### config.mk
export PLATFORM = asap7
export DESIGN_NAME = datapath_test_sequencer
export DESIGN_NICKNAME = d
export VERILOG_FILES = /design/src/rtl/datapath_test_sequencer.sv
export SDC_FILE = /design/constraint.sdc
export NUM_CORES = 1
export LEC_CHECK = 0
export ABC_AREA = 1
export ABC_CLOCK_PERIOD_IN_PS = 508
export BUFFER_PORTS_ARGS = -buffer_cell BUFx4_ASAP7_75t_R
export CAP_MARGIN = 20
export CELL_PAD_IN_SITES_DETAIL_PLACEMENT = 2
export CELL_PAD_IN_SITES_GLOBAL_PLACEMENT = 2
export CORE_MARGIN = 2
export CORE_UTILIZATION = 42
export CORNER = TC
export DETAILED_ROUTE_END_ITERATION = 6
export PLACE_DENSITY_LB_ADDON = 0.1
export SLEW_MARGIN = 20
export SYNTH_ARGS = -nofsm -noshare
export SYNTH_HDL_FRONTEND = slang
export SYNTH_SLANG_ARGS = --single-unit
### constraint.sdc
# times in ps, capacitances in fF
create_clock -name clk -period 508 [get_ports clk]
set_input_delay 25.4 -clock clk [delete_from_list [all_inputs] [get_ports clk]]
set_output_delay 25.4 -clock clk [all_outputs]
set_load 0.5 [all_outputs]
### src/rtl/datapath_test_sequencer.sv
// datapath_test_sequencer
// Programmable micro-op sequencer for the regfile/ALU datapath. Micro-ops are
// loaded into a small memory and then issued, either back-to-back (run mode)
// or one per step pulse (step mode). CHECK ops compare the ALU result bus
// against an expected value and keep a saturating mismatch count plus the pc
// of the first mismatch.
module datapath_test_sequencer #(
    parameter int DATA_W = 16,
    parameter int NREG = 16,
    parameter int RA_W = 4,
    parameter int DEPTH = 32,
    parameter int PC_W = 5,
    parameter logic [3:0] NOP_OPCODE = 4'h0,
    parameter int INSTR_W = 2 + 3*RA_W + 2 + 4 + 1 + DATA_W
) (
    input  logic               clk,
    input  logic               rst,
    input  logic               load_en,
    input  logic [PC_W-1:0]    load_addr,
    input  logic [INSTR_W-1:0] load_data,
    input  logic               start,
    input  logic               step_mode,
    input  logic               step,
    input  logic [DATA_W-1:0]  alu_result,
    output logic [NREG-1:0]    reg_en,
    output logic [RA_W-1:0]    reg_a,
    output logic [RA_W-1:0]    reg_b,
    output logic [DATA_W-1:0]  imm,
    output logic [1:0]         b_sel,
    output logic [3:0]         opcode,
    output logic               flag_en,
    output logic               busy,
    output logic               done,
    output logic               pass,
    output logic [7:0]         fail_count,
    output logic [PC_W-1:0]    fail_pc
);

    localparam int FLAG_BIT = DATA_W;
    localparam int OPC_LSB  = DATA_W + 1;
    localparam int BSEL_LSB = DATA_W + 5;
    localparam int RB_LSB   = DATA_W + 7;
    localparam int RA_LSB   = RB_LSB + RA_W;
    localparam int DST_LSB  = RA_LSB + RA_W;
    localparam int KIND_LSB = DST_LSB + RA_W;
    localparam logic [PC_W-1:0] LAST_PC = PC_W'(DEPTH - 1);

    typedef enum logic [1:0] {
        S_IDLE,
        S_RUN,
        S_STEP_WAIT,
        S_DONE
    } state_t;

    state_t state;
    state_t state_next;

    logic [INSTR_W-1:0] mem [DEPTH];
    logic [PC_W-1:0]    pc;
    logic               fail_seen;

    logic [INSTR_W-1:0] instr;
    logic [1:0]         op_kind;
    logic [RA_W-1:0]    op_dst;
    logic [RA_W-1:0]    op_ra;
    logic [RA_W-1:0]    op_rb;
    logic [1:0]         op_bsel;
    logic [3:0]         op_opc;
    logic               op_flag;
    logic [DATA_W-1:0]  op_imm;
    logic [NREG-1:0]    dst_onehot;

    logic issue;
    logic is_exec;
    logic is_check;
    logic is_halt;
    logic check_fail;
    logic can_start;

    assign instr   = mem[pc];
    assign op_kind = instr[KIND_LSB +: 2];
    assign op_dst  = instr[DST_LSB +: RA_W];
    assign op_ra   = instr[RA_LSB +: RA_W];
    assign op_rb   = instr[RB_LSB +: RA_W];
    assign op_bsel = instr[BSEL_LSB +: 2];
    assign op_opc  = instr[OPC_LSB +: 4];
    assign op_flag = instr[FLAG_BIT];
    assign op_imm  = instr[DATA_W-1:0];

    assign is_exec  = (op_kind == 2'b00);
    assign is_check = (op_kind == 2'b01);
    assign is_halt  = op_kind[1];

    assign can_start = (state == S_IDLE) || (state == S_DONE);
    assign busy      = (state == S_RUN) || (state == S_STEP_WAIT);
    assign done      = (state == S_DONE);
    assign pass      = done && (fail_count == 8'd0);

    // Micro-op memory; writes are only accepted while the sequencer is not busy.
    always_ff @(posedge clk) begin
        if (load_en && can_start && (int'(load_addr) < DEPTH)) begin
            mem[load_addr] <= load_data;
        end
    end

    // Issue decode, control bus generation and next-state selection.
    always_comb begin
        issue      = !rst && ((state == S_RUN) || ((state == S_STEP_WAIT) && step));
        dst_onehot = (int'(op_dst) < NREG) ? ({{(NREG-1){1'b0}}, 1'b1} << op_dst) : '0;
        reg_en     = '0;
        reg_a      = '0;
        reg_b      = '0;
        imm        = '0;
        b_sel      = 2'b00;
        opcode     = NOP_OPCODE;
        flag_en    = 1'b0;
        check_fail = 1'b0;
        state_next = state;

        // A CHECK's imm field is the expected value, not an operand, so the imm bus stays 0.
        if (issue && !is_halt) begin
            reg_a  = op_ra;
            reg_b  = op_rb;
            b_sel  = op_bsel;
            opcode = op_opc;
            if (is_exec) begin
                reg_en  = dst_onehot;
                imm     = op_imm;
                flag_en = op_flag;
            end
            if (is_check && (alu_result != op_imm)) begin
                check_fail = 1'b1;
            end
        end

        case (state)
            S_IDLE, S_DONE: begin
                if (start) begin
                    state_next = step_mode ? S_STEP_WAIT : S_RUN;
                end
            end
            S_RUN, S_STEP_WAIT: begin
                if (issue && (is_halt || (pc == LAST_PC))) begin
                    state_next = S_DONE;
                end
            end
            default: state_next = S_IDLE;
        endcase
    end

    // State, program counter and CHECK bookkeeping.
    always_ff @(posedge clk) begin
        if (rst) begin
            state      <= S_IDLE;
            pc         <= '0;
            fail_count <= 8'd0;
            fail_pc    <= '0;
            fail_seen  <= 1'b0;
        end else begin
            state <= state_next;
            if (can_start && start) begin
                pc         <= '0;
                fail_count <= 8'd0;
                fail_pc    <= '0;
                fail_seen  <= 1'b0;
            end else begin
                if (issue && !is_halt && (pc != LAST_PC)) begin
                    pc <= pc + 1'b1;
                end
                if (check_fail) begin
                    if (fail_count != 8'hFF) begin
                        fail_count <= fail_count + 8'd1;
                    end
                    if (!fail_seen) begin
                        fail_seen <= 1'b1;
                        fail_pc   <= pc;
                    end
                end
            end
        end
    end

endmodule
* After elaboration in Yosys (flattened, before gate mapping)
Memories as Yosys holds them, arrays and structs flattened. A register that Yosys moved wholly into a read port is not among the register bits. Index checks and enable logic that the tools add are counted.
Word-level totals: register bits after elaboration 21, latch bits 0, bits in writable memories 1184, bits in read-only memories 0, output and inout bits 63, logic and storage cells 64, memories kept 1
Memories:
- mem | depth 32, width 37, read ports 1, clocked after Yosys merged registers in 1, write ports 1, RTL line 58 | logic [INSTR_W-1:0] mem [DEPTH];
Operators by class: add/subtract/negate cells 2, multipliers 0, divide/modulo/power cells 0, magnitude comparators 0, equality and inequality tests 10, shift-type cells 1, mux-type cells 20, bitwise operators 1, reductions and logical operators 24
Operator list (number):
- $mux 16 | 4
- $ne 16x16->1 | 1
- $shl 1x4->16 const A | 1
- $mux 4 | 3
- $mux 5 | 2
- $logic_and 1x1->1 | 9
- $add 8x1->8 const B | 1
- $logic_not 8->1 | 1
- $mux 2 | 4
- $ne 8x8->1 const B | 1
- $mux 1 | 6
- $reduce_and 2->1 | 3
- $reduce_or 2->1 | 3
- $add 5x1->5 const B | 1
- $eq 5x5->1 const B | 1
- $ne 5x5->1 const B | 1
- $eq 2x1->1 const B | 2
- $eq 2x2->1 const B | 2
- $logic_not 2->1 | 2
- $logic_or 1x1->1 | 4
- $ne 2x2->1 const B | 2
- $pmux 2 s2 | 1
- $logic_not 1->1 | 2
- $not 1->1 | 1

* Logic depth before layout (Yosys ltp)
Gate-level depths: netlist (run 1).
word-level depth 8, gate-level depth with buffers 19, depth with buffers taken out 16

* Worst setup path after synthesis (run 1)
No wires, ideal clock.
path kind register -> register, from register with a tool-made name, to register fail_count[1], setup time 21.5 ps, arrival 381.8 ps, data required time 486.5 ps, path slack 104.7 ps, stages on the path, launching flop included 19, buffers on the path 4, clock period less this slack 403.3 ps, path through DFFHQNx1 BUFx12f BUFx12f BUFx12f OR2x2 AOI21x1 NOR2x1 NAND2x1 AOI21x1 NAND2x2 AOI21x1 NOR2x1 NOR2x1 NAND2x1 NOR2x1 AOI21x1 BUFx6f NAND3x1 AOI21x1
RTL lines:
- end signal: assignment | RTL line 172 | fail_count <= fail_count + 8'd1;
- end: declaration | RTL line 35 | output logic [7:0] fail_count,

==> results_dict.tcl, run 1 <==
set metrics [dict create \
    p_sw_mw 3.997 \
    start_kind "flop" \
    r2r-end "fail_pc[2]$_SDFFE_PP0P_" \
    p_comb_share_pct 32.9 \
    crit_path_top_delay_cell "DFFHQNx3" \
    start_util_pct 42.25 \
    clock_latency_ps 101 \
    grt_pass1_wl_um 37200 \
    io_buffers 126 \
    area_growth_pct 7.766 \
    yosysTopAreaCellShare_pct 40.45 \
    critical-path-top-delay-family "buffers and inverters" \
    power_mw 13.43 \
    die_x_um 49.58 \
    min_period_ps 545.8 \
    crit_chain "BUFx12f -> BUFx16f -> BUFx12f -> BUFx6f -> AO21x1 -> AO21x1 -> AND3x1 -> OR3x1 -> AO32x1 -> NOR2x1 -> BUFx4f" \
    finalCritPeriodShare_pct 107.4 \
    synth_cell_types 32 \
    syn_area_um2 872.4 \
    hpwl_um 16040 \
    dr.pass1.iters 4 \
    r2r_setup_slack_ps -34 \
    die_h_um 49.58 \
    drcViolationCount 0 \
    h-tree-depth 3 \
    layout_setup_ws_ps -37.78 \
    dieArea_um2 2458 \
    hold_viol_final 0 \
    critPathMaxFanout 43 \
    slowest_delay_ps 76 \
    skew_ps 11.31 \
    antenna_cells 0 \
    ant_nets 0 \
    io_pins 127 \
    cts_root_buf "BUFx16f" \
    p_per_area_nw_per_um2 14280 \
    setup-violations-final 61 \
    slew_headroom_pct 22.05 \
    swShare_pct 29.77 \
    cts.sinks 1210 \
    holdCritPathClass "input pin to flop" \
    p_seq_share_pct 47.0 \
    fin_nets 7098 \
    power_frac_clock_pct 20.2 \
    grt_max_degree 75 \
    clk_pin_slew_worst_paths_ps 17 \
    nFillCells 12810 \
    syn_avg_cell_area_um2 0.1239 \
    place_congestion 0.5543 \
    drt-m2-wl_um 10980 \
    drive_above_1_share_pct 16.69 \
    seq_area_frac_synth_pct 40.45 \
    tightest_slew_ps 249.5 \
    max_cap_viol_count 0 \
    worst_ep_required_time_ps 483 \
    core_area_um2 2065 \
    power.leakage_nw 869.3 \
    grt_overflow 0 \
    violations "negative setup slack" \
    final_cell_mix "AO21x1 (1782), NOR2x1 (1352), DFFHQNx1 (1205)" \
    critPathKind "flop to output port" \
    status "finished with violations" \
    rsz0062_at_grt "yes" \
    cts_tree "built" \
    drv_slew 0 \
    wl_per_cell_um 3.509 \
    final_common_cell "AO21x1" \
    ir_drop_uv 3878 \
    synthArstFlopShare_pct 0 \
    critPathCaptureType "output port" \
    vias 62810 \
    drt_iter0_drc 1284 \
    wirelength_um 26350 \
    synthCells 7041 \
    crit_arrival_ps 520 \
    timing.fmax_mhz 1832 \
    routed_via_density 8.365 \
    min_from "step" \
    grt_pass1_vias 57900 \
    cts_buffers 73 \
    wl_m3_um 13460 \
    worst_hold_path.endpoint "pc[0]$_SDFFE_PP0P_" \
    dr_wl_m4_um 1493 \
    worst-path-buf-inv 5 \
    synth-main-ff-cell "DFFHQNx1" \
    syn_nets 7105 \
    cts_buffer_depth 3 \
    num_rows 168 \
    synth_top_area_cell "DFFHQNx1" \
    finalSetupTns_ps -1579 \
    reg2regPathDepth 19 \
    ys_warn_count 1 \
    ys_ff_latch 1210 \
    grt_use_total_pct 12.45 \
    synth_area_leaders "DFFHQNx1 (40%), AO21x1 (18%), NOR2x1 (14%), AOI21x1 (6.4%), BUFx2 (4.3%)" \
    hold_depth 5 \
    intPower_mw 9.430 \
]
## worst max path at each step
stage | cells after the start | slack [ps] | startpoint | end
floorplan | 18 | 105 | flop | fail_count[1]$_SDFFE_PP0P_
global placement | 18 | -8 | flop | fail_pc[4]$_SDFFE_PP0P_
detailed placement | 18 | -8 | flop | fail_pc[2]$_SDFFE_PP0P_
CTS | 14 | -43 | flop | reg_en[8]
global route | 15 | -52 | flop | reg_en[4]
finish | 11 | -38 | flop | reg_b[2]
## what timing repair did
item / 4_1_cts / 5_1_grt
hold buffers: 97 / 0
setup endpoints to repair: 60 / 61
setup buffers: 25 / 24
gates cloned: 22 / 7
pin swaps: 38 / 27
hold endpoints to repair: 1193 / 0
gates resized for setup: 187 / 37
## registers in the layout, indices dropped and copies added (netlist names), named ones only
| name | cells |
|---|---|
| mem | 1184 |
| fail_count | 8 |
| fail_pc | 5 |
| pc | 5 |
| state | 2 |
| fail_seen | 1 |
## per-layer routing
layer / up-vias / part of all wire, % / GRT usage, %
M4: 239 / 5.7 / 1.659
M1: 23090 / - / -
M7: - / 0 / 0
M3: 2315 / 51 / 27.22
M6: 0 / 0 / 0
M2: 37170 / 42 / 29.57
M5: 0 / 1.6 / 1.454
## cell usage after synthesis (13+ instances only)
cell and n:
AO21x1 1784, NOR2x1 1353, DFFHQNx1 1210, BUFx2 519, AOI21x1 481, NAND2x1 344, INVx1 330, OR2x2 222
OAI21x1 178, AND3x1 116, OA21x2 92, AND2x2 77, OR3x1 64, BUFx3 60, NAND3x1 33, OA211x2 30
BUFx6f 22, NAND2x2 20, BUFx5 17, AO32x1 15, BUFx12f 13, BUFx4f 13
## power by group through the flow
stage | combinational, mW | clock (mW) | sequential, mW
finish | 4.41 | 2.71 | 6.31
global route | 4.65 | 2.81 | 6.39
CTS | 4.39 | 2.72 | 6.31
detailed placement | 4.28 | 0 | 6.41
global placement | 4.22 | 0 | 6.39
floorplan | 3.95 | 0 | 6.29
## logic make-up (layout without fill, tap and decap cells)
| family | after synthesis | after routing | synth area share (%) |
|---|---|---|---|
| compound gates | 2593 | 2593 | 28.60 |
| simple gates | 2241 | 2241 | 22.93 |
| flops | 1210 | 1210 | 40.45 |
| buf+inv | 989 | 1036 | 7.875 |
| xor+xnor | 8 | 8 | 0.1471 |
## cell type report
class	instances	area (um^2)	area share, %
tap	421	12.28	1.306
clock inverter	16	2.420	0.2574
clock buffer	113	36.87	3.922
timing repair inverter	1	0.1166	0.01241
inverter	341	15.83	1.684
timing repair buffer	565	67.61	7.191
multi-input combinational	4842	452.0	48.08
sequential	1210	353.0	37.55
## worst register-to-register path, stage delays in order (launching register included)
cell and delay (ps):
DFFHQNx3 76, BUFx3 28, BUFx12f 18, BUFx6f 20
BUFx24 46, OR2x2 60, AOI21x1 17, NOR2x1 21
NAND2x1 16, AOI21x1 22, NAND2x2 22, AOI21x1 15
NOR2x1 14, NOR2x1 19, NAND2x1 20, NOR2x1 16
AOI21x1 29, BUFx6f 34, NAND3x1 17, AOI21x1 14
## stage by stage
stage | cell area (um^2) | hold WS, ps | setup slack [ps] | util (%) | std cells
2_1_floorplan | 872.4 | 21.87 | 104.7 | - | 7041
3_3_place_gp | 875.3 | 49.02 | -8.213 | 42.39 | 7204
3_5_place_dp | 875.6 | 50.29 | -8.257 | 42.41 | 7206
4_1_cts | 935.3 | 1.236 | -42.66 | 45.30 | 7478
5_1_grt | 940.1 | 12.54 | -51.92 | 45.53 | 7509
6_report | 940.1 | 19.89 | -37.78 | 45.53 | 7509
Note: power is estimated with default switching activity, not from simulation.
==> run 2, diff against run 1 <==
--- a/config.mk
+++ b/config.mk
@@ -14,6 +14,7 @@
 export CORE_MARGIN = 2
 export CORE_UTILIZATION = 42
 export CORNER = TC
+export CTS_BUF_LIST = BUFx16f_ASAP7_75t_R
 export DETAILED_ROUTE_END_ITERATION = 6
 export PLACE_DENSITY_LB_ADDON = 0.1
 export SLEW_MARGIN = 20
==> run 2 against run 1 <==
The flow still finishes with violations (negative setup slack). Wire length rose by 2.3%. Clock power fell by 21%. Flip-flop and latch count is the same. Final cell count grew 1.0%. Count of clock-buffer cells in the layout decreased by 37. Critical path depth increased by 1. Via count is 0.86% higher. First-iteration DRC count shrank 4.3%. Power shrank 3.7%. Design area is 0.21% higher. Largest cell class unchanged. Highest routed layer unchanged.
==> results_dict.tcl, run 2 (synthesized netlist as in run 1, its figures left out) <==
set metrics [dict create \
    dr.pass1.iters 7 \
    status "finished with violations" \
    power_mw 12.93 \
    die_h_um 49.58 \
    core_area_um2 2065 \
    wl_per_cell_um 3.553 \
    cts_tree "built" \
    cts_root_buf "BUFx16f" \
    place_ws_ps -8.257 \
    swShare_pct 31.07 \
    p_seq_share_pct 48.8 \
    intPower_mw 8.909 \
    layout_setup_ws_ps -37.15 \
    final_cell_mix "AO21x1 (1782), NOR2x1 (1351), DFFHQNx1 (1205)" \
    wirelength_um 26940 \
    critical-path-top-delay-family "buffers and inverters" \
    largest_register "mem" \
    setup-violations-final 60 \
    routed_via_density 8.353 \
    power.leakage_nw 884.0 \
    area_growth_pct 7.989 \
    slew_headroom_pct 15.38 \
    crit_arrival_ps 520 \
    multi_input_area_um2 453.0 \
    start_kind "flop" \
    h-tree-depth 3 \
    grt_use_total_pct 12.60 \
    fin_nets 7171 \
    io_buffers 126 \
    hpwl_um 16040 \
    worst-path-buf-inv 5 \
    cts_buffer_depth 3 \
    rsz0062_at_grt "yes" \
    top_regs "mem x1184, fail_count x8" \
    cts_buffers 73 \
    crit_chain "BUFx12f -> INVx13 -> BUFx12f -> BUFx12f -> AO21x1 -> AOI21x1 -> OR3x1 -> OA211x2 -> NOR2x1 -> AO32x2 -> NOR2x1 -> BUFx4" \
    p_sw_mw 4.015 \
    grt_pass1_vias 57900 \
    holdCritPathClass "input pin to flop" \
    place_congestion 0.5543 \
    grt_pass1_wl_um 37550 \
    critPathCaptureType "output port" \
    ant_nets 0 \
    dp.cells 7206 \
    critPathMostFrequentCell "BUFx12f" \
    vias 63350 \
    violations "negative setup slack" \
    clock_latency_ps 97 \
    grt_overflow 0 \
    crit_path_top_delay_cell "DFFHQNx3" \
    hold_viol_final 0 \
    drcViolationCount 0 \
    timing.fmax_mhz 1834 \
    p_comb_share_pct 34.5 \
    ir_drop_uv 3813 \
    start_util_pct 42.25 \
    drt_iter0_drc 1229 \
    drive_above_1_share_pct 17.48 \
    hold_depth 6 \
    worst_ep_required_time_ps 483 \
    finalCritPeriodShare_pct 107.3 \
    tightest_slew_ps 270.8 \
    grt_max_degree 75 \
    clk_pin_slew_worst_paths_ps 17 \
    drv_slew 0 \
    largest_reg_flops 1184 \
    critPathKind "flop to output port" \
    skew_ps 12.23 \
    reg2regPathDepth 20 \
    nFillCells 12890 \
    cts.sinks 1210 \
    antenna_cells 0 \
    p_per_area_nw_per_um2 13720 \
    critPathMaxFanout 42 \
    min_period_ps 545.1 \
    num_rows 168 \
    dieArea_um2 2458 \
    die_x_um 49.58 \
    final_common_cell "AO21x1" \
    finalSetupTns_ps -1344 \
    slowest_delay_ps 77 \
    power_frac_clock_pct 16.7 \
    cp.depth 12 \
    io_pins 127 \
    max_cap_viol_count 0 \
    instances_no_fill 7584 \
    final-seq-area_um2 353.0 \
]
## run 2: layout make-up
cell class | instances | area share, %
inverter | 341 | 1.658
multi-input combinational | 4842 | 48.08
clock buffer | 76 | 2.588
tap | 421 | 1.303
sequential | 1210 | 37.47
clock inverter | 55 | 0.4844
timing repair inverter | 5 | 0.07429
timing repair buffer | 634 | 8.343
## run 2: worst min-delay path, delay by kind of cell
kind	cells	cell delay, ps
AO/OA/AOI/OAI	1	8
buffers and inverters	4	70
AND/OR/NAND/NOR	1	24
## run 2: path summary, 6_finish.rpt
path	startpoint	end	slack [ps]
worst max-delay path	flop	reg_b[1]	-37
worst min-delay path	start	state[0]$_SDFFE_PP0P_	19
worst max register to register	flop	fail_count[1]$_SDFFE_PP0P_	-28
worst min register to register	pc[1]$_SDFFE_PP0P_	flop	63
## run 2: power groups by stage
| stage | Sequential [mW] | Combinational [mW] | Clock [mW] |
|---|---|---|---|
| final | 6.31 | 4.46 | 2.15 |
| after global routing | 6.39 | 4.70 | 2.25 |
| after CTS | 6.32 | 4.41 | 2.17 |
| after detailed placement | 6.41 | 4.28 | 0 |
| after global placement | 6.39 | 4.22 | 0 |
| after floorplan | 6.29 | 3.95 | 0 |
## run 2: through the flow
stage / utilization, % / area, um^2 / hold slack, ps
6_report: 45.62 / 942.1 / 18.95
5_1_grt: 45.62 / 942.1 / 12.49
4_1_cts: 45.04 / 930.0 / 1.148
3_5_place_dp: 42.41 / 875.6 / 50.29
3_3_place_gp: 42.39 / 875.3 / 49.02
2_1_floorplan: - / 872.4 / 21.87
## run 2: routing by layer
metal	wire length (um)	global-route usage [%]	vias to the layer above	share of wire [%]
M1	-	-	23240	-
M2	11080	30.07	37300	41
M3	13670	27.36	2543	51
M4	1685	1.590	268	6.3
M5	510	1.619	0	1.9
M6	0	0	0	0
M7	0	0	-	0
## run 2: timing repair
item	4_1_cts	5_1_grt
hold endpoints to repair	1193	0
setup endpoints to repair	60	61
cloned	37	22
setup buffers	36	57
pin swaps	56	55
gates resized for setup	223	92
hold buffers	98	0
